This design was run with modified .lib files in place of the original ASAP7 PDK's. Gate delays, capacitances and power were changed (see the excerpt below), so these are not the results of the original ASAP7. The PDK's .lef, .gds and wire RC files are unchanged.

File: src/rtl/engine_prog_nfa_if.sv
// Byte stream, configuration and match-report signals of the programmable NFA matcher.
// The engine connects through the slave modport, its driver through the master modport.
interface engine_prog_nfa_if #(
  parameter int MAX_LEN = 16,
  parameter int CNT_W   = 16,
  parameter int OFF_W   = 16
);
  localparam int AW = $clog2(MAX_LEN);

  logic             sod;
  logic             en;
  logic [7:0]       in_byte;
  logic             cfg_we;
  logic [AW-1:0]    cfg_addr;
  logic [7:0]       cfg_char;
  logic             cfg_nocase;
  logic             cfg_neg;
  logic             cfg_loop;
  logic             cfg_len_we;
  logic [AW:0]      cfg_len;
  logic             cfg_anchor;
  logic             out;
  logic             match_pulse;
  logic [CNT_W-1:0] match_cnt;
  logic [OFF_W-1:0] match_off;

  modport master (
    output sod, en, in_byte,
    output cfg_we, cfg_addr, cfg_char, cfg_nocase, cfg_neg, cfg_loop,
    output cfg_len_we, cfg_len, cfg_anchor,
    input  out, match_pulse, match_cnt, match_off
  );

  modport slave (
    input  sod, en, in_byte,
    input  cfg_we, cfg_addr, cfg_char, cfg_nocase, cfg_neg, cfg_loop,
    input  cfg_len_we, cfg_len, cfg_anchor,
    output out, match_pulse, match_cnt, match_off
  );
endinterface

File: src/rtl/engine_prog_nfa.sv
// Runtime-programmable Shift-And NFA payload matcher: a chain of byte classes (literal/negated,
// exact/case-folded, optional self-loop) with sticky flag, pulse, saturating count and first-match offset.
module engine_prog_nfa #(
  parameter  int MAX_LEN = 16,
  parameter  int CNT_W   = 16,
  parameter  int OFF_W   = 16,
  localparam int AW      = $clog2(MAX_LEN)
) (
  input  logic             clk,
  input  logic             rst,
  engine_prog_nfa_if.slave bus
);

  localparam logic [AW:0] LEN_MAX = (AW+1)'(MAX_LEN);

  // Per-position class configuration
  logic [7:0]         char_q [MAX_LEN];
  logic [MAX_LEN-1:0] nocase_q;
  logic [MAX_LEN-1:0] neg_q;
  logic [MAX_LEN-1:0] loop_q;
  logic [AW:0]        len_q,    len_d;
  logic               anchor_q, anchor_d;

  // Matching state and report registers
  logic [MAX_LEN-1:0] s_q,      s_d;
  logic               first_q,  first_d;
  logic               out_q,    out_d;
  logic               pulse_q,  pulse_d;
  logic [CNT_W-1:0]   cnt_q,    cnt_d;
  logic [OFF_W-1:0]   moff_q,   moff_d;
  logic [OFF_W-1:0]   ofs_q,    ofs_d;

  logic [MAX_LEN-1:0] hit;
  logic [MAX_LEN-1:0] arm;
  logic [MAX_LEN-1:0] s_base;
  logic [MAX_LEN-1:0] s_step;
  logic [MAX_LEN-1:0] act_mask;
  logic [MAX_LEN-1:0] final_mask;
  logic               final_hit;
  logic               first_base;
  logic               out_base;
  logic [CNT_W-1:0]   cnt_base;
  logic [OFF_W-1:0]   moff_base;
  logic [OFF_W-1:0]   ofs_base;
  logic [AW:0]        len_wr;
  logic               addr_ok;

  function automatic logic [7:0] fold(input logic [7:0] c, input logic nc);
    fold = (nc && c >= 8'h41 && c <= 8'h5A) ? (c | 8'h20) : c;
  endfunction

  // Bits [0 .. l-1] set: the positions that belong to an active pattern of length l.
  function automatic logic [MAX_LEN-1:0] len_mask(input logic [AW:0] l);
    for (int i = 0; i < MAX_LEN; i++) len_mask[i] = (i < int'(l));
  endfunction

  assign len_wr  = (bus.cfg_len > LEN_MAX) ? LEN_MAX : bus.cfg_len;
  assign addr_ok = int'(bus.cfg_addr) < MAX_LEN;

  // NOTE: every always_comb output gets a default before any branch, so no latch can be inferred.
  always_comb begin
    hit = '0;
    for (int i = 0; i < MAX_LEN; i++) begin
      hit[i] = (fold(bus.in_byte, nocase_q[i]) == fold(char_q[i], nocase_q[i])) ^ neg_q[i];
    end
  end

  // sod clears the packet state first, so a byte arriving with sod sees a fresh engine at offset 0.
  always_comb begin
    s_base     = bus.sod ? '0 : s_q;
    first_base = bus.sod | first_q;
    out_base   = bus.sod ? 1'b0 : out_q;
    cnt_base   = bus.sod ? '0 : cnt_q;
    moff_base  = bus.sod ? '0 : moff_q;
    ofs_base   = bus.sod ? '0 : ofs_q;

    act_mask   = len_mask(len_q);
    final_mask = act_mask & ~(act_mask >> 1);
    arm        = {s_base[MAX_LEN-2:0], ~anchor_q | first_base};
    s_step     = hit & (arm | (loop_q & s_base)) & act_mask;
    final_hit  = |(s_step & final_mask);

    s_d      = s_base;
    first_d  = first_base;
    out_d    = out_base;
    cnt_d    = cnt_base;
    moff_d   = moff_base;
    ofs_d    = ofs_base;
    pulse_d  = 1'b0;

    if (bus.en) begin
      s_d     = s_step;
      first_d = 1'b0;
      pulse_d = final_hit;
      if (final_hit) begin
        if (cnt_base != '1) cnt_d = cnt_base + CNT_W'(1);
        if (!out_base) begin
          out_d  = 1'b1;
          moff_d = ofs_base;
        end
      end
      if (ofs_base != '1) ofs_d = ofs_base + OFF_W'(1);
    end

    len_d    = bus.cfg_len_we ? len_wr : len_q;
    anchor_d = bus.cfg_len_we ? bus.cfg_anchor : anchor_q;
    // Positions beyond a shrunk length drop out so they can never re-arm a later position.
    s_d      = s_d & len_mask(len_d);
  end

  // NOTE: the configuration array is cleared on rst as well, so the engine comes up disabled and deterministic.
  always_ff @(posedge clk or posedge rst) begin
    if (rst) begin
      for (int i = 0; i < MAX_LEN; i++) char_q[i] <= '0;
      nocase_q <= '0;
      neg_q    <= '0;
      loop_q   <= '0;
    end else if (bus.cfg_we && addr_ok) begin
      // NOTE: state registers use non-blocking assignment so every flop samples pre-edge values.
      char_q[bus.cfg_addr]   <= bus.cfg_char;
      nocase_q[bus.cfg_addr] <= bus.cfg_nocase;
      neg_q[bus.cfg_addr]    <= bus.cfg_neg;
      loop_q[bus.cfg_addr]   <= bus.cfg_loop;
    end
  end

  always_ff @(posedge clk or posedge rst) begin
    if (rst) begin
      len_q    <= '0;
      anchor_q <= 1'b0;
      s_q      <= '0;
      first_q  <= 1'b1;
      out_q    <= 1'b0;
      pulse_q  <= 1'b0;
      cnt_q    <= '0;
      moff_q   <= '0;
      ofs_q    <= '0;
    end else begin
      len_q    <= len_d;
      anchor_q <= anchor_d;
      s_q      <= s_d;
      first_q  <= first_d;
      out_q    <= out_d;
      pulse_q  <= pulse_d;
      cnt_q    <= cnt_d;
      moff_q   <= moff_d;
      ofs_q    <= ofs_d;
    end
  end

  assign bus.out         = out_q;
  assign bus.match_pulse = pulse_q;
  assign bus.match_cnt   = cnt_q;
  assign bus.match_off   = moff_q;

endmodule

File: src/flat_wrapper.sv
// flat-port wrapper written by rule: the top's interface ports become plain ports
module engine_prog_nfa_flat 
#(
  parameter  int MAX_LEN = 16,
  parameter  int CNT_W   = 16,
  parameter  int OFF_W   = 16,
  localparam int AW      = $clog2(MAX_LEN)
)
  (clk, rst, bus_sod, bus_en, bus_in_byte, bus_cfg_we, bus_cfg_addr, bus_cfg_char, bus_cfg_nocase, bus_cfg_neg, bus_cfg_loop, bus_cfg_len_we, bus_cfg_len, bus_cfg_anchor, bus_out, bus_match_pulse, bus_match_cnt, bus_match_off);
  engine_prog_nfa_if #(.MAX_LEN(MAX_LEN), .CNT_W(CNT_W), .OFF_W(OFF_W)) bus_i ();
  input  logic clk;
  input  logic rst;
  input wire logic [$bits(bus_i.sod)-1:0] bus_sod;
  input wire logic [$bits(bus_i.en)-1:0] bus_en;
  input wire logic [$bits(bus_i.in_byte)-1:0] bus_in_byte;
  input wire logic [$bits(bus_i.cfg_we)-1:0] bus_cfg_we;
  input wire logic [$bits(bus_i.cfg_addr)-1:0] bus_cfg_addr;
  input wire logic [$bits(bus_i.cfg_char)-1:0] bus_cfg_char;
  input wire logic [$bits(bus_i.cfg_nocase)-1:0] bus_cfg_nocase;
  input wire logic [$bits(bus_i.cfg_neg)-1:0] bus_cfg_neg;
  input wire logic [$bits(bus_i.cfg_loop)-1:0] bus_cfg_loop;
  input wire logic [$bits(bus_i.cfg_len_we)-1:0] bus_cfg_len_we;
  input wire logic [$bits(bus_i.cfg_len)-1:0] bus_cfg_len;
  input wire logic [$bits(bus_i.cfg_anchor)-1:0] bus_cfg_anchor;
  output wire logic [$bits(bus_i.out)-1:0] bus_out;
  output wire logic [$bits(bus_i.match_pulse)-1:0] bus_match_pulse;
  output wire logic [$bits(bus_i.match_cnt)-1:0] bus_match_cnt;
  output wire logic [$bits(bus_i.match_off)-1:0] bus_match_off;
  assign bus_i.sod = bus_sod;
  assign bus_i.en = bus_en;
  assign bus_i.in_byte = bus_in_byte;
  assign bus_i.cfg_we = bus_cfg_we;
  assign bus_i.cfg_addr = bus_cfg_addr;
  assign bus_i.cfg_char = bus_cfg_char;
  assign bus_i.cfg_nocase = bus_cfg_nocase;
  assign bus_i.cfg_neg = bus_cfg_neg;
  assign bus_i.cfg_loop = bus_cfg_loop;
  assign bus_i.cfg_len_we = bus_cfg_len_we;
  assign bus_i.cfg_len = bus_cfg_len;
  assign bus_i.cfg_anchor = bus_cfg_anchor;
  assign bus_out = bus_i.out;
  assign bus_match_pulse = bus_i.match_pulse;
  assign bus_match_cnt = bus_i.match_cnt;
  assign bus_match_off = bus_i.match_off;
  engine_prog_nfa #(.MAX_LEN(MAX_LEN), .CNT_W(CNT_W), .OFF_W(OFF_W)) u_core (.clk(clk), .rst(rst), .bus(bus_i));
endmodule
File: config.mk
export PLATFORM = asap7
export DESIGN_NAME = engine_prog_nfa_flat
export DESIGN_NICKNAME = d
export VERILOG_FILES = /design/src/rtl/engine_prog_nfa_if.sv /design/src/rtl/engine_prog_nfa.sv /design/src/flat_wrapper.sv
export SDC_FILE = /design/constraint.sdc
export NUM_CORES = 1
export LEC_CHECK = 0
export BUFFER_PORTS_ARGS = -buffer_cell BUFx3_ASAP7_75t_R
export CORE_MARGIN = 1
export CORE_UTILIZATION = 55
export CORNER = TC
export DETAILED_ROUTE_END_ITERATION = 12
export PLACE_DENSITY = 0.74
export SETUP_SLACK_MARGIN = 50.0
export SLEW_MARGIN = 15
export SYNTH_ARGS = -nofsm -noshare
export SYNTH_HDL_FRONTEND = slang
export SYNTH_SLANG_ARGS = --single-unit
export TC_NLDM_LIB_FILES = /design/modified/asap7sc7p5t_AO_RVT_TT_nldm_211120.lib /design/modified/asap7sc7p5t_INVBUF_RVT_TT_nldm_220122.lib /design/modified/asap7sc7p5t_OA_RVT_TT_nldm_211120.lib /design/modified/asap7sc7p5t_SIMPLE_RVT_TT_nldm_211120.lib /design/modified/asap7sc7p5t_SEQ_RVT_TT_nldm_220123.lib
File: constraint.sdc
# times in ps, capacitances in fF
create_clock -name clk -period 3020 [get_ports clk]
set_clock_uncertainty 15 [all_clocks]
set_input_delay 453 -clock clk [delete_from_list [all_inputs] [get_ports clk]]
set_output_delay 453 -clock clk [all_outputs]
set_load 5 [all_outputs]
File: asap7_excerpts/config.mk
# Some lines of asap7/config.mk
# The design's config.mk overrides what is set with ?=.
export DONT_USE_CELLS          = *x1p*_ASAP7* *xp*_ASAP7*
export DONT_USE_CELLS          += SDF* ICG*
export PLACE_DENSITY ?= 0.60
export MIN_ROUTING_LAYER       ?= M2
export MIN_CLK_ROUTING_LAYER   ?= M4
export MAX_ROUTING_LAYER       ?= M7
File: asap7_excerpts/tech.lef
# Some lines of asap7/lef/asap7_tech_1x_201209.lef
LAYER M1
  TYPE ROUTING ;
  DIRECTION VERTICAL ;
  PITCH 0.036 ;
  WIDTH 0.018 ;
END M1
LAYER M2
  TYPE ROUTING ;
  DIRECTION HORIZONTAL ;
  WIDTH 0.018 ;
  PITCH 0.045 0.036 ;
END M2
LAYER M3
  TYPE ROUTING ;
  DIRECTION VERTICAL ;
  PITCH 0.036 ;
  WIDTH 0.018 ;
END M3
LAYER M4
  TYPE ROUTING ;
  DIRECTION HORIZONTAL ;
  PITCH 0.048 ;
  WIDTH 0.024 ;
END M4
LAYER M5
  TYPE ROUTING ;
  DIRECTION VERTICAL ;
  PITCH 0.048 ;
  WIDTH 0.024 ;
END M5
LAYER M6
  TYPE ROUTING ;
  DIRECTION HORIZONTAL ;
  PITCH 0.064 ;
  WIDTH 0.032 ;
END M6
LAYER M7
  TYPE ROUTING ;
  DIRECTION VERTICAL ;
  PITCH 0.064 ;
  WIDTH 0.032 ;
  TYPE ROUTING ;
  DIRECTION VERTICAL ;
END M7
# Some lines of asap7/lef/asap7sc7p5t_28_R_1x_220121a.lef
SITE asap7sc7p5t
  CLASS CORE ;
  SIZE 0.054 BY 0.270 ;
END asap7sc7p5t
File: asap7_excerpts/setRC.tcl
# Some lines of asap7/setRC.tcl
# Resistance in kohm and capacitance in fF, per um of wire. Final timing uses extracted values instead.
set_layer_rc -layer M2 -resistance 4.62311E-02 -capacitance 1.84542E-01
set_layer_rc -layer M3 -resistance 3.63251E-02 -capacitance 1.53955E-01
set_layer_rc -layer M4 -resistance 2.03083E-02 -capacitance 1.89434E-01
set_layer_rc -layer M5 -resistance 1.93005E-02 -capacitance 1.71593E-01
set_layer_rc -layer M6 -resistance 1.18619E-02 -capacitance 1.76146E-01
set_layer_rc -layer M7 -resistance 1.25311E-02 -capacitance 1.47030E-01
set_wire_rc -signal -resistance 3.23151E-02 -capacitance 1.73323E-01
set_wire_rc -clock -resistance 5.13971E-02 -capacitance 1.44549E-01
File: asap7_excerpts/modified/cells.lib
/* Modified .lib (not the original ASAP7 values) */
/* An excerpt, not the whole library; the values are the modified ones that the flow read. It holds,
   for a selection of cell families, the type with the most instances after synthesis. It also
   covers part of the worst setup path after layout. Some of that path's arcs have their delay
   table, with only the index points near the path's slews and loads. Where several tables fit an
   arc's edges, the slowest sets its delay; tables that set no delay on this path are left out.
   Further tables are examples, with their first few index points only. All files have the units and
   conditions of the first. Other cells, attributes and tables are omitted. */
/* /design/modified/asap7sc7p5t_AO_RVT_TT_nldm_211120.lib (modified) */
library (asap7sc7p5t_AO_RVT_TT_nldm_211120) {
  delay_model : table_lookup;
  capacitive_load_unit (1,ff);
  leakage_power_unit : "1pW";
  time_unit : "1ps";
  voltage_unit : "1V";
  input_threshold_pct_fall : 50;
  input_threshold_pct_rise : 50;
  nom_voltage : 0.7;
  output_threshold_pct_fall : 50;
  output_threshold_pct_rise : 50;
  slew_lower_threshold_pct_fall : 10;
  slew_lower_threshold_pct_rise : 10;
  slew_upper_threshold_pct_fall : 90;
  slew_upper_threshold_pct_rise : 90;
  lu_table_template (delay_template_7x7_x1) {
    variable_1 : input_net_transition;
    variable_2 : total_output_net_capacitance;
  }
  cell (AO21x1_ASAP7_75t_R) {
    area : 0.08748;
    leakage_power () {
      value : 59.4532;
    }
    pin (Y) {
      direction : output;
      function : "(A1 * A2) + (B)";
    }
    pin (A1) {
      direction : input;
      capacitance : 0.817357;
      rise_capacitance : 0.817357;
      fall_capacitance : 0.804794;
    }
    pin (A2) {
      direction : input;
      capacitance : 0.837929;
      rise_capacitance : 0.837929;
      fall_capacitance : 0.837327;
    }
    pin (B) {
      direction : input;
      capacitance : 0.838983;
      rise_capacitance : 0.82983;
      fall_capacitance : 0.838983;
    }
  }
  cell (AO21x2_ASAP7_75t_R) {
    area : 0.10206;
    pin (Y) {
      direction : output;
      function : "(A1 * A2) + (B)";
      timing () {
        related_pin : "A2";
        timing_sense : positive_unate;
        timing_type : combinational;
        cell_rise (delay_template_7x7_x1) {
          index_1 ("20, 40, 80");
          index_2 ("5.76, 11.52, 23.04, 46.08");
          values ( \
            "31.4336, 42.024, 62.685, 103.766", \
            "36.2887, 46.8726, 67.5306, 108.746", \
            "42.7411, 53.4686, 74.2481, 115.388" \
          );
        }
      }
    }
    pin (A1) {
      direction : input;
      capacitance : 0.817818;
      rise_capacitance : 0.817818;
      fall_capacitance : 0.806686;
    }
    pin (A2) {
      direction : input;
      capacitance : 0.840546;
      rise_capacitance : 0.840546;
      fall_capacitance : 0.839955;
    }
    pin (B) {
      direction : input;
      capacitance : 0.841496;
      rise_capacitance : 0.830853;
      fall_capacitance : 0.841496;
    }
  }
}
/* /design/modified/asap7sc7p5t_INVBUF_RVT_TT_nldm_220122.lib (modified) */
library (asap7sc7p5t_INVBUF_RVT_TT_nldm_211120) {
  lu_table_template (delay_template_7x7_x1) {
    variable_1 : input_net_transition;
    variable_2 : total_output_net_capacitance;
  }
  cell (BUFx2_ASAP7_75t_R) {
    area : 0.0729;
    leakage_power () {
      value : 65.4845;
    }
    pin (Y) {
      direction : output;
      function : "A";
    }
    pin (A) {
      direction : input;
      capacitance : 0.758676;
      rise_capacitance : 0.758676;
      fall_capacitance : 0.758607;
    }
  }
  cell (BUFx3_ASAP7_75t_R) {
    area : 0.08748;
    pin (Y) {
      direction : output;
      function : "A";
      timing () {
        related_pin : "A";
        timing_sense : positive_unate;
        timing_type : combinational;
        cell_rise (delay_template_7x7_x1) {
          index_1 ("5, 10");
          index_2 ("23.04, 46.08");
          values ( \
            "28.0319, 46.9541", \
            "29.1202, 48.0545" \
          );
        }
      }
    }
    pin (A) {
      direction : input;
      capacitance : 0.894018;
      rise_capacitance : 0.894018;
      fall_capacitance : 0.893984;
    }
  }
  cell (INVx1_ASAP7_75t_R) {
    area : 0.04374;
    leakage_power () {
      value : 31.7185;
    }
    pin (Y) {
      direction : output;
      function : "!A";
      timing () {
        related_pin : "A";
        timing_sense : negative_unate;
        timing_type : combinational;
        cell_fall (delay_template_7x7_x1) {
          index_1 ("40, 80");
          index_2 ("5.76, 11.52");
          values ( \
            "31.5441, 48.2895", \
            "42.4282, 61.2326" \
          );
        }
      }
    }
    pin (A) {
      direction : input;
      capacitance : 0.638526;
      rise_capacitance : 0.638526;
      fall_capacitance : 0.638236;
    }
  }
}
/* /design/modified/asap7sc7p5t_OA_RVT_TT_nldm_211120.lib (modified) */
library (asap7sc7p5t_OA_RVT_TT_nldm_211120) {
  lu_table_template (delay_template_7x7_x1) {
    variable_1 : input_net_transition;
    variable_2 : total_output_net_capacitance;
  }
  power_lut_template (power_template_7x7_x1) {
    variable_1 : input_transition_time;
    variable_2 : total_output_net_capacitance;
  }
  cell (OA21x2_ASAP7_75t_R) {
    area : 0.10206;
    leakage_power () {
      value : 87.1328;
    }
    pin (Y) {
      direction : output;
      function : "(A1 * B) + (A2 * B)";
      internal_power () {
        related_pin : "B";
        when : "(!A1 * A2)";
        rise_power (power_template_7x7_x1) {
          index_1 ("5, 10, 20");
          index_2 ("1.44, 2.88, 5.76");
          values ( \
            "0.164767, 0.172729, 0.180807", \
            "0.161254, 0.168976, 0.177261", \
            "0.157284, 0.16086, 0.169858" \
          );
        }
      }
    }
    pin (A1) {
      direction : input;
      capacitance : 0.665621;
      rise_capacitance : 0.656574;
      fall_capacitance : 0.665621;
    }
    pin (A2) {
      direction : input;
      capacitance : 0.701869;
      rise_capacitance : 0.700709;
      fall_capacitance : 0.701869;
    }
    pin (B) {
      direction : input;
      capacitance : 0.687185;
      rise_capacitance : 0.687185;
      fall_capacitance : 0.678133;
    }
  }
  cell (OA31x2_ASAP7_75t_R) {
    area : 0.2187;
    pin (Y) {
      direction : output;
      function : "(A1 * B1) + (A2 * B1) + (A3 * B1)";
      timing () {
        related_pin : "A3";
        timing_sense : positive_unate;
        timing_type : combinational;
        cell_rise (delay_template_7x7_x1) {
          index_1 ("40, 80");
          index_2 ("1.44, 2.88");
          values ( \
            "20.3947, 22.6677", \
            "25.1769, 27.5353" \
          );
        }
      }
    }
    pin (A1) {
      direction : input;
      capacitance : 1.05811;
      rise_capacitance : 1.03868;
      fall_capacitance : 1.05811;
    }
    pin (A2) {
      direction : input;
      capacitance : 1.06358;
      rise_capacitance : 1.0461;
      fall_capacitance : 1.06358;
    }
    pin (A3) {
      direction : input;
      capacitance : 1.27637;
      rise_capacitance : 1.27637;
      fall_capacitance : 1.2746;
    }
    pin (B1) {
      direction : input;
      capacitance : 0.60216;
      rise_capacitance : 0.60216;
      fall_capacitance : 0.592859;
    }
  }
}
/* /design/modified/asap7sc7p5t_SIMPLE_RVT_TT_nldm_211120.lib (modified) */
library (asap7sc7p5t_SIMPLE_RVT_TT_nldm_211120) {
  lu_table_template (delay_template_7x7_x1) {
    variable_1 : input_net_transition;
    variable_2 : total_output_net_capacitance;
  }
  power_lut_template (power_template_7x7_x1) {
    variable_1 : input_transition_time;
    variable_2 : total_output_net_capacitance;
  }
  cell (AND2x2_ASAP7_75t_R) {
    area : 0.08748;
    leakage_power () {
      value : 95.863;
    }
    pin (Y) {
      direction : output;
      function : "(A * B)";
    }
    pin (A) {
      direction : input;
      capacitance : 0.570325;
      rise_capacitance : 0.570325;
      fall_capacitance : 0.554722;
    }
    pin (B) {
      direction : input;
      capacitance : 0.62106;
      rise_capacitance : 0.620709;
      fall_capacitance : 0.62106;
    }
  }
  cell (AND5x2_ASAP7_75t_R) {
    area : 0.2916;
    pin (Y) {
      direction : output;
      function : "(A * B * C * D * E)";
      timing () {
        related_pin : "A";
        timing_sense : positive_unate;
        timing_type : combinational;
        cell_rise (delay_template_7x7_x1) {
          index_1 ("20, 40, 80");
          index_2 ("5.76, 11.52");
          values ( \
            "37.7669, 48.9198", \
            "42.1973, 53.3508", \
            "48.2977, 59.7691" \
          );
        }
      }
    }
    pin (A) {
      direction : input;
      capacitance : 1.17695;
      rise_capacitance : 1.17004;
      fall_capacitance : 1.17695;
    }
    pin (B) {
      direction : input;
      capacitance : 1.11979;
      rise_capacitance : 1.11979;
      fall_capacitance : 1.0795;
    }
    pin (C) {
      direction : input;
      capacitance : 1.15383;
      rise_capacitance : 1.15383;
      fall_capacitance : 1.11276;
    }
    pin (D) {
      direction : input;
      capacitance : 1.11819;
      rise_capacitance : 1.11819;
      fall_capacitance : 1.06988;
    }
    pin (E) {
      direction : input;
      capacitance : 1.10322;
      rise_capacitance : 1.10322;
      fall_capacitance : 1.05681;
    }
  }
  cell (NAND2x1_ASAP7_75t_R) {
    area : 0.08748;
    leakage_power () {
      value : 75.7255;
    }
    pin (Y) {
      direction : output;
      function : "(!A) + (!B)";
    }
    pin (A) {
      direction : input;
      capacitance : 1.0595;
      rise_capacitance : 1.0595;
      fall_capacitance : 1.02075;
    }
    pin (B) {
      direction : input;
      capacitance : 1.05965;
      rise_capacitance : 1.05806;
      fall_capacitance : 1.05965;
    }
  }
  cell (NAND2x2_ASAP7_75t_R) {
    area : 0.1458;
    pin (Y) {
      direction : output;
      function : "(!A) + (!B)";
      timing () {
        related_pin : "B";
        timing_sense : negative_unate;
        timing_type : combinational;
        cell_rise (delay_template_7x7_x1) {
          index_1 ("80, 160, 320");
          index_2 ("11.52, 23.04");
          values ( \
            "56.5628, 80.6752", \
            "78.1989, 109.637", \
            "108.106, 151.21" \
          );
        }
      }
    }
    pin (A) {
      direction : input;
      capacitance : 2.05659;
      rise_capacitance : 2.05659;
      fall_capacitance : 1.97687;
    }
    pin (B) {
      direction : input;
      capacitance : 2.18229;
      rise_capacitance : 2.18081;
      fall_capacitance : 2.18229;
    }
  }
  cell (NOR2x1_ASAP7_75t_R) {
    area : 0.08748;
    leakage_power () {
      value : 65.6502;
    }
    pin (Y) {
      direction : output;
      function : "(!A * !B)";
      timing () {
        related_pin : "A";
        timing_sense : negative_unate;
        timing_type : combinational;
        cell_rise (delay_template_7x7_x1) {
          index_1 ("5, 10");
          index_2 ("0.72, 1.44");
          values ( \
            "6.55228, 8.53302", \
            "7.6138, 9.61018" \
          );
        }
      }
    }
    pin (A) {
      direction : input;
      capacitance : 1.27173;
      rise_capacitance : 1.22395;
      fall_capacitance : 1.27173;
    }
    pin (B) {
      direction : input;
      capacitance : 1.29182;
      rise_capacitance : 1.29182;
      fall_capacitance : 1.28868;
    }
  }
  cell (OR3x1_ASAP7_75t_R) {
    area : 0.08748;
    leakage_power () {
      value : 49.3933;
    }
    pin (Y) {
      direction : output;
      function : "(A) + (B) + (C)";
      timing () {
        related_pin : "A";
        timing_sense : positive_unate;
        timing_type : combinational;
        cell_rise (delay_template_7x7_x1) {
          index_1 ("5, 10, 20");
          index_2 ("0.72, 1.44");
          values ( \
            "10.9099, 13.4193", \
            "12.2839, 14.7886", \
            "14.6414, 17.1522" \
          );
        }
      }
    }
    pin (A) {
      direction : input;
      capacitance : 0.615169;
      rise_capacitance : 0.615169;
      fall_capacitance : 0.612988;
    }
    pin (B) {
      direction : input;
      capacitance : 0.575184;
      rise_capacitance : 0.563413;
      fall_capacitance : 0.575184;
    }
    pin (C) {
      direction : input;
      capacitance : 0.575482;
      rise_capacitance : 0.562612;
      fall_capacitance : 0.575482;
    }
  }
  cell (TIEHIx1_ASAP7_75t_R) {
    area : 0.04374;
    leakage_power () {
      value : 0.605015;
    }
    pin (H) {
      direction : output;
      function : "1";
    }
  }
  cell (XNOR2x2_ASAP7_75t_R) {
    area : 0.16038;
    leakage_power () {
      value : 196.326;
    }
    pin (Y) {
      direction : output;
      function : "(A * B) + (!A * !B)";
      timing () {
        related_pin : "B";
        timing_sense : negative_unate;
        timing_type : combinational;
        when : "!A";
        cell_fall (delay_template_7x7_x1) {
          index_1 ("10, 20, 40");
          index_2 ("1.44, 2.88, 5.76");
          values ( \
            "19.9433, 21.9708, 25.3009", \
            "21.4134, 23.4545, 26.7802", \
            "23.6106, 25.649, 28.972" \
          );
        }
      }
      internal_power () {
        related_pin : "B";
        when : "!A";
        rise_power (power_template_7x7_x1) {
          index_1 ("5, 10, 20");
          index_2 ("1.44, 2.88, 5.76");
          values ( \
            "0.582732, 0.59206, 0.601225", \
            "0.578021, 0.586962, 0.595791", \
            "0.571083, 0.580024, 0.589356" \
          );
        }
      }
    }
    pin (A) {
      direction : input;
      capacitance : 1.31308;
      rise_capacitance : 1.30733;
      fall_capacitance : 1.31308;
    }
    pin (B) {
      direction : input;
      capacitance : 1.26947;
      rise_capacitance : 1.26947;
      fall_capacitance : 1.12829;
    }
  }
}
/* /design/modified/asap7sc7p5t_SEQ_RVT_TT_nldm_220123.lib (modified) */
library (asap7sc7p5t_SEQ_RVT_TT_nldm_220123) {
  lu_table_template (delay_template_7x7) {
    variable_1 : input_net_transition;
    variable_2 : total_output_net_capacitance;
  }
  power_lut_template (passive_power_template_7x1) {
    variable_1 : input_transition_time;
  }
  cell (DFFASRHQNx1_ASAP7_75t_R) {
    area : 0.37908;
    leakage_power () {
      value : 150.049;
    }
    pin (QN) {
      direction : output;
      function : "IQN";
      timing () {
        related_pin : "CLK";
        timing_sense : non_unate;
        timing_type : rising_edge;
        cell_rise (delay_template_7x7) {
          index_1 ("5, 10, 20");
          index_2 ("0.72, 1.44");
          values ( \
            "32.823, 36.1425", \
            "33.9268, 37.2452", \
            "36.0743, 39.4037" \
          );
        }
      }
    }
    pin (CLK) {
      direction : input;
      capacitance : 0.518447;
      rise_capacitance : 0.518447;
      fall_capacitance : 0.516428;
      internal_power () {
        when : "(!D * !RESETN * !SETN * !QN)";
        rise_power (passive_power_template_7x1) {
          index_1 ("5, 10, 20");
          values ( \
            "0.229632, 0.227133, 0.222936" \
          );
        }
      }
    }
    pin (D) {
      direction : input;
      capacitance : 0.62908;
      rise_capacitance : 0.62908;
      fall_capacitance : 0.625806;
    }
    pin (RESETN) {
      direction : input;
      capacitance : 0.828565;
      rise_capacitance : 0.828565;
      fall_capacitance : 0.825803;
    }
    pin (SETN) {
      direction : input;
      capacitance : 1.20898;
      rise_capacitance : 1.20651;
      fall_capacitance : 1.20898;
    }
    ff (IQN,IQNN) {
      clear : "!SETN";
      clocked_on : "CLK";
      next_state : "!D";
      preset : "!RESETN";
    }
  }
}
# results with the modified .lib
-- Word-level counts from Yosys, hierarchy flattened
Index checks and enable logic that the tools add are counted.
- register bits after elaboration: 249
- output and inout bits: 34
- input port bits: 35
- logic and storage cells: 274
- mux-type cells: 60
- order comparisons: 71
- bitwise gates (word level): 28
- equality and inequality tests: 18
- $add $sub $neg: 2
- reductions and logical operators: 67
- operators with widths (operator ; count):
    $mux W16 ; 13
    $mux W6 ; 32
    $ge A8 B7 Y1 const B ; 17
    $le A8 B7 Y1 const B ; 17
    $bwmux W128 ; 1
    $eq A8 B8 Y1 ; 16
    $and A16 B16 Y16 ; 6
    $lt A4 B5 Y1 const A ; 16
    $logic_and A1 B1 Y1 ; 66
    $bwmux W16 ; 3
    $lt A3 B5 Y1 const A ; 8
    $add A16 B1 Y16 const B ; 2
    $demux W8 S4 ; 1
    $ne A16 B16 Y1 const B ; 2
    $lt A1 B5 Y1 const A ; 4
    $lt A2 B5 Y1 const A ; 4
    $not A15 Y16 ; 1
    $or A16 B16 Y16 ; 1
    $reduce_or A16 Y1 ; 1
    $xor A1 B1 Y1 ; 16
    $mux W5 ; 2
    $mux W8 ; 1
    $mux W1 ; 6
    $ge A5 B5 Y1 const B ; 1
    8 further kinds ; 9

-- Depth between registers and ports, before layout
- depth after elaboration: 12
- depth in mapped cells: 15
- gate-level depth less buffers: 12

-- Least setup slack after synthesis
OpenSTA, ideal clock, no wires.
- kind: input port to flip-flop
- start: input port bus_in_byte[7]
- end: register u_core.moff_q[10] (netlist: u_core.bus.match_off[10])
- required time: 2986.7 ps
- stages on the path: 14
- slack: 2193.9 ps
- library setup time: 18.3 ps
- data arrival time: 792.9 ps
- path buffers: 2
- path through: BUFx2 XNOR2x2 OR4x1 OR4x1 OR4x1 AND2x2 OR5x1 OA211x2 AND5x2 AO21x2 INVx3 NAND2x2 BUFx6f AOI221x1
- cells in the longest elaborated chain, start to end: 12
- elaborated cells on any way between the ends: 88
- classes of those cells: order compare (2); eq/ne (16); mux (18); bitwise (19); reduce/logical (33)
- RTL lines (item ; RTL line ; text):
    from (decl) ; flat_wrapper.sv:15 ; input wire logic [$bits(bus_i.in_byte)-1:0] bus_in_byte;
    $ge A8 B7 Y1 ; engine_prog_nfa.sv:49 ; fold = (nc && c >= 8'h41 && c <= 8'h5A) ? (c | 8'h20) : c;
    $logic_and A1 B1 Y1 (2 in a row) ; engine_prog_nfa.sv:49 ;
    $mux W6 ; engine_prog_nfa.sv:49 ;
    $eq A8 B8 Y1 ; engine_prog_nfa.sv:64 ; hit[i] = (fold(bus.in_byte, nocase_q[i]) == fold(char_q[i], nocase_q[i])) ^ neg_q[i];
    $xor A1 B1 Y1 ; engine_prog_nfa.sv:64 ;
    $and A16 B16 Y16 * (2 in a row) ; engine_prog_nfa.sv:80 ; s_step = hit & (arm | (loop_q & s_base)) & act_mask;
    $and A16 B16 Y16 * ; engine_prog_nfa.sv:81 ; final_hit = |(s_step & final_mask);
    $reduce_or A16 Y1 * ; engine_prog_nfa.sv:81 ;
    $mux W16 * ; engine_prog_nfa.sv:95 ; if (final_hit) begin
    $mux W16 * ; engine_prog_nfa.sv:91 ; if (bus.en) begin
    via u_core.moff_d[10] ; engine_prog_nfa.sv:30 ; logic [OFF_W-1:0] moff_q, moff_d;
    to (signal assigned) ; engine_prog_nfa.sv:146 ; moff_q <= moff_d;
    to (decl) ; engine_prog_nfa.sv:30 ;
The timed path passes the listed nets; every way through them passes the cells marked *.
A chain may end at the register's enable or synchronous reset.

-- Worst setup path in the final report
- start: input port bus_in_byte[7]
- end: register u_core.moff_q[12] (netlist: u_core.bus.match_off[12])
The elaborated chain is that of the path after synthesis.

-- Cells and area after synthesis, for the excerpt's cell types
- cells by type (library cell ; count ; area of all instances (µm²)):
    DFFASRHQNx1 ; 249 ; 94.391
    OA21x2 ; 223 ; 22.759
    NAND2x1 ; 192 ; 16.796
    XNOR2x2 ; 114 ; 18.283
    INVx1 ; 113 ; 4.943
    BUFx2 ; 81 ; 5.905
    OR3x1 ; 62 ; 5.424
    AO21x1 ; 60 ; 5.249
    NOR2x1 ; 37 ; 3.237
    AND2x2 ; 36 ; 3.149
    BUFx3 ; 3 ; 0.262
    OA31x2 ; 2 ; 0.437
    AND5x2 ; 1 ; 0.292
    NAND2x2 ; 1 ; 0.146
    AO21x2 ; 1 ; 0.102
    TIEHIx1 ; 1 ; 0.044
    types not in the excerpt (25) ; 292 ; 35.546
    total ; 1468 ; 216.965

-- Worst setup path after layout, arc by arc
Extracted parasitics: loads include the wires, and delays are computed at the effective capacitance, not at the whole load.
- kind: input port to flip-flop
- input arrival: 453.0 ps
- arc by arc (library cell ; timing arc ; transitions ; input wire delay (ps) ; input slew (ps) ; fanout ; load (fF) ; cell delay (ps) ; output arrival (ps)):
    BUFx3 ; A->Y ; rise->rise ; 0.1 ; 0.2 ; 17 ; 27.97 ; 25.0 ; 478.1
    INVx1 ; A->Y ; rise->fall ; 9.0 ; 65.1 ; 12 ; 10.86 ; 53.7 ; 540.7
    NAND2x1 ; B->Y ; fall->rise ; 0.7 ; 78.4 ; 5 ; 5.46 ; 53.9 ; 595.4
    OA31x2 ; A3->Y ; rise->rise ; 0.8 ; 70.4 ; 1 ; 1.52 ; 24.1 ; 620.3
    XNOR2x2 ; A->Y ; rise->rise ; 0.2 ; 8.8 ; 1 ; 0.68 ; 11.9 ; 632.4
    AND5x1 ; E->Y ; rise->rise ; 0.1 ; 5.1 ; 1 ; 1.39 ; 36.3 ; 668.8
    XNOR2x2 ; B->Y ; rise->fall ; 0.1 ; 18.6 ; 2 ; 2.79 ; 22.8 ; 691.7
    NAND3x1 ; A->Y ; fall->rise ; 0.5 ; 9.9 ; 1 ; 1.27 ; 13.9 ; 706.2
    AND5x2 ; A->Y ; rise->rise ; 0.1 ; 23.8 ; 4 ; 4.22 ; 35.4 ; 741.6
    AO21x2 ; A2->Y ; rise->rise ; 0.7 ; 24.6 ; 16 ; 15.32 ; 47.7 ; 790.0
    INVx3 ; A->Y ; rise->fall ; 2.5 ; 69.9 ; 30 ; 35.23 ; 49.7 ; 842.2
    NAND2x2 ; B->Y ; fall->rise ; 14.8 ; 101.3 ; 16 ; 21.53 ; 82.6 ; 939.6
    AOI221x1 ; A2->Y ; rise->fall ; 5.7 ; 122.6 ; 1 ; 1.03 ; 34.1 ; 979.5
- data arrival time: 979.6 ps
- required time: 3057.9 ps
- slack: 2078.3 ps

# results with the modified .lib
==> metrics.md <==
| Metric | Value |
|---|---|
| Status | finished clean |
| Final WS setup | 2078 ps |
| Hold Path Cell Cnt | 1 |
| Hold buffers post-CTS | 0 |
| Die area | 478 sq um |
| P_int | 0.184 mW |
| Port Buf Inserts | 68 |
| Cell repeated most along the worst path | XNOR2x2 |
| Reg2Reg Setup Slack | 2482 ps |
| Fmax | 1060 MHz |
| Total GRT Usage | 11.7% |
| # H-tree levels | 1 |
| CP top delay family | simple AND/OR/NAND/NOR gates |
| # IOs | 69 |
| Core area | 391 sq um |
| # Post-CTS Setup Buffers | 0 |
| Slowest stage cell on the critical path | NAND2x2 |
| Yosys top cell area share | 43.5% |
| Initial Util | 55.5% |
| Final Hold Vio Count | 0 |
| Slew HR | 32.1% |
| CTS root buf | BUFx4 |
| Post-cts sizing count | 0 |
| Avg Vias per Cell | 7.88 |
| Endpoints failing setup | 0 |
| Unique cell type count in the Yosys netlist | 41 |
| Vias in the first global route | 13,008 |
| Worst VDD drop | 0.000341 V |
| Worst R2R Path Depth | 11 |
| #FFs+latches synth | 249 |
| Sequential fraction of design power | 39.4% |
| Tightest Hold Check Type | reg2reg |
| CTS tree | built |
| Net Sw Power | 0.101 mW |
| Slew Limit Fails | 0 |
| Routed WL | 4670 um |
| Endpoint, Worst Hold | u_core.bus.match_cnt[15]$_DFF_PP0_ |
| Clock group share of total power | 28.2% |
| Synth top area cells | DFFASRHQNx1, OA21x2, XNOR2x2 |
| Fin crit period | 942 ps |
| Setup WS pre-CTS | 2037 ps |
| FF-to-FF End | u_core.bus.match_off[12]$_DFF_PP0_ |
| Cells after synthesis | 1,468 |
| Worst-path fanout max | 30 |
| Combinational Power Share | 32.3% |
| Fin cells | 1,889 |
| Leakage power | 94.7 nW |
| First-pass GRT wire length | 7210 um |
| Fin nets | 1,760 |
| CP peak stage delay | 83 ps |
| Vias post-DR | 14,880 |
| Sequential area share after synthesis | 43.5% |
| Fin crit share | 31.2% |
| Sw frac | 35.4% |
| Critical Path Sink Type | register |
| Critical Path RT | 3058 ps |
| WS Path Type | in2reg |
| Post-synthesis cell area | 217 sq um |
| Setup TNS | 0 ps |
| WP buf/inv | 3 |
| Overflow after GRT | 0 |
| R2r startpoint | u_core.len_q[4]$_DFF_PP0_ |
| Largest net degree at the start of global routing | 236 |
| Max_cap viols | 0 |
| GP Congestion | 0.597 |
| # clock sinks | 249 |
| Worst-path clk slew | 11 ps |
| Share of cells above drive strength 1 | 31.9% |
| Minimum hold slack | 25.1 ps |
| PwrDens | 1200 nW/um^2 |
| Die W | 21.9 um |
| CP startpoint kind | primary input |
| Biggest area consumer among synthesized cells | DFFASRHQNx1 |
| Drt pass-1 iters | 4 |
| Data arrival time of the worst path | 980 ps |
| Syn avg cell area | 0.148 sq um |
| Worst skew pair latency | 65 ps |
| Height of the die | 21.9 um |
| N_diodes | 0 |
| RSZ-0062 raised after global routing | false |
| Layout area overhead | 9.90% |
| Row count | 73 |
| Worst Tran Pin Value | 217 ps |
| Iter 0 DRT Violations | 322 |
| Synth Warn # | 1 |
| DRC errors left | 0 |
| Post-route antenna net violation count | 0 |
| Placed cells | 1,842 |
| Hold_sp | u_core.bus.match_cnt[15]$_DFF_PP0_ |
| Critical path cell sequence | BUFx3 > INVx1 > NAND2x1 > OA31x2 > XNOR2x2 > AND5x1 > XNOR2x2 > NAND3x1 > AND5x2 > AO21x2 > INVx3 > NAND2x2 > AOI221x1 |
| Inserted Clock Buffers | 25 |
| Hpwl dp | 3140 um |
| Final Util | 61.0% |
| Clk buf depth | 3 |
| Wire per inst | 2.47 um |
| FILL cells | 2,027 |
==> flip-flops by register name, summed over array words and instances (netlist names) <==
name / flops
u_core.anchor_q: 1
u_core.bus.match_cnt: 16
u_core.bus.match_off: 16
u_core.bus.match_pulse: 1
u_core.bus.out: 1
u_core.char_q: 128
u_core.first_q: 1
u_core.len_q: 5
u_core.loop_q: 16
u_core.neg_q: 16
u_core.nocase_q: 16
u_core.ofs_q: 16
u_core.s_q: 16
==> layout by cell type, fill, tap and decap left out, types with 10 or more instances in the layout <==
master and count:
AND2x2 36, AND3x1 29, AND4x1 14, AND5x1 18
AO21x1 60, AO32x1 12, AOI221x1 15, BUFx3 69
BUFx5 10, BUFx8 22, DFFASRHQNx1 249, INVx1 115
NAND2x1 192, NOR2x1 37, OA21x2 223, OAI21x1 29
OR2x2 22, OR3x1 62, OR4x1 48, OR5x1 21
TIEHIx1 249, XNOR2x2 114, XOR2x2 31
==> stage by stage <==
step	power (mW)	instance area, sq um
CTS	0.285	238
global route	0.294	238
floorplan	0.195	228
global placement	0.204	231
finish	0.285	238
detailed placement	0.205	231
==> logic make-up after synthesis <==
family,Yosys count,share of synthesized area (%)
DFF,249,43.5
other,1,0.0202
AOI/OAI and AO/OA,375,18.8
and+or+nand+nor,492,21.3
xor gates and xnor gates,147,10.9
buffers and inverters,204,5.50
==> worst max-delay path by stage <==
stage	end	slack (ps)	startpoint	depth (start not counted)
3_5_place_dp	u_core.bus.match_off[13]$_DFF_PP0_	2037	bus_in_byte[7]	13
5_1_grt	u_core.bus.match_off[12]$_DFF_PP0_	2078	bus_in_byte[7]	13
4_1_cts	u_core.bus.match_off[5]$_DFF_PP0_	2102	bus_in_byte[7]	13
2_1_floorplan	u_core.first_q$_DFF_PP1_	1678	rst	1
6_report	u_core.bus.match_off[12]$_DFF_PP0_	2078	bus_in_byte[7]	13
3_3_place_gp	u_core.bus.match_off[14]$_DFF_PP0_	2040	bus_in_byte[7]	13
==> per-layer routing <==
| layer | global-route usage, % | vias to the layer above | routed length, um |
|---|---|---|---|
| M3 | 23.7 | 1036 | 2300 |
| M7 | 0 | - | 0 |
| M5 | 1.75 | 0 | 97 |
| M4 | 1.90 | 89 | 524 |
| M2 | 29.7 | 8474 | 1750 |
| M6 | 0 | 0 | 0 |
| M1 | - | 5281 | - |
==> power groups by stage <==
stage | clock, mW | combinational, mW | sequential [mW]
after CTS | 0.0808 | 0.0914 | 0.112
final | 0.0805 | 0.0922 | 0.112
after detailed placement | 0 | 0.0911 | 0.113
after global placement | 0 | 0.0902 | 0.113
after floorplan | 0 | 0.0845 | 0.111
after global routing | 0.0842 | 0.0958 | 0.114
==> area by class of cell <==
type / count / area [sq um] / area share, %
Multi-Input combinational cell: 1014 / 111 / 46.4
Sequential cell: 249 / 94.4 / 39.6
Tie cell: 249 / 10.9 / 4.57
Timing Repair Buffer: 72 / 7.12 / 2.98
Clock buffer: 39 / 5.79 / 2.43
Inverter: 114 / 5.04 / 2.12
Tap cell: 146 / 4.26 / 1.79
Clock inverter: 6 / 0.365 / 0.153
==> cell usage after synthesis, drive strengths merged <==
cell type  number
AOI22           3
AO32           12
AOI221         15
INV           114
XNOR2         116
TIEHI           1
AND4           14
NOR3            9
NOR2           37
AO22            3
AND5           19
OA22            1
AOI21           9
NAND3           2
OA21          223
OAI22           5
OA211           7
OR3            62
AOI211          2
OA31            2
DFFASRHQN     249
OAI21          29
OR2            22
OR4            48
BUF            90
AND2           36
AND3           29
NAND2         193
OR5            21
AO31            1
AO21           61
XOR2           31
AO221           2
Power figures use the tool's default switching activity.
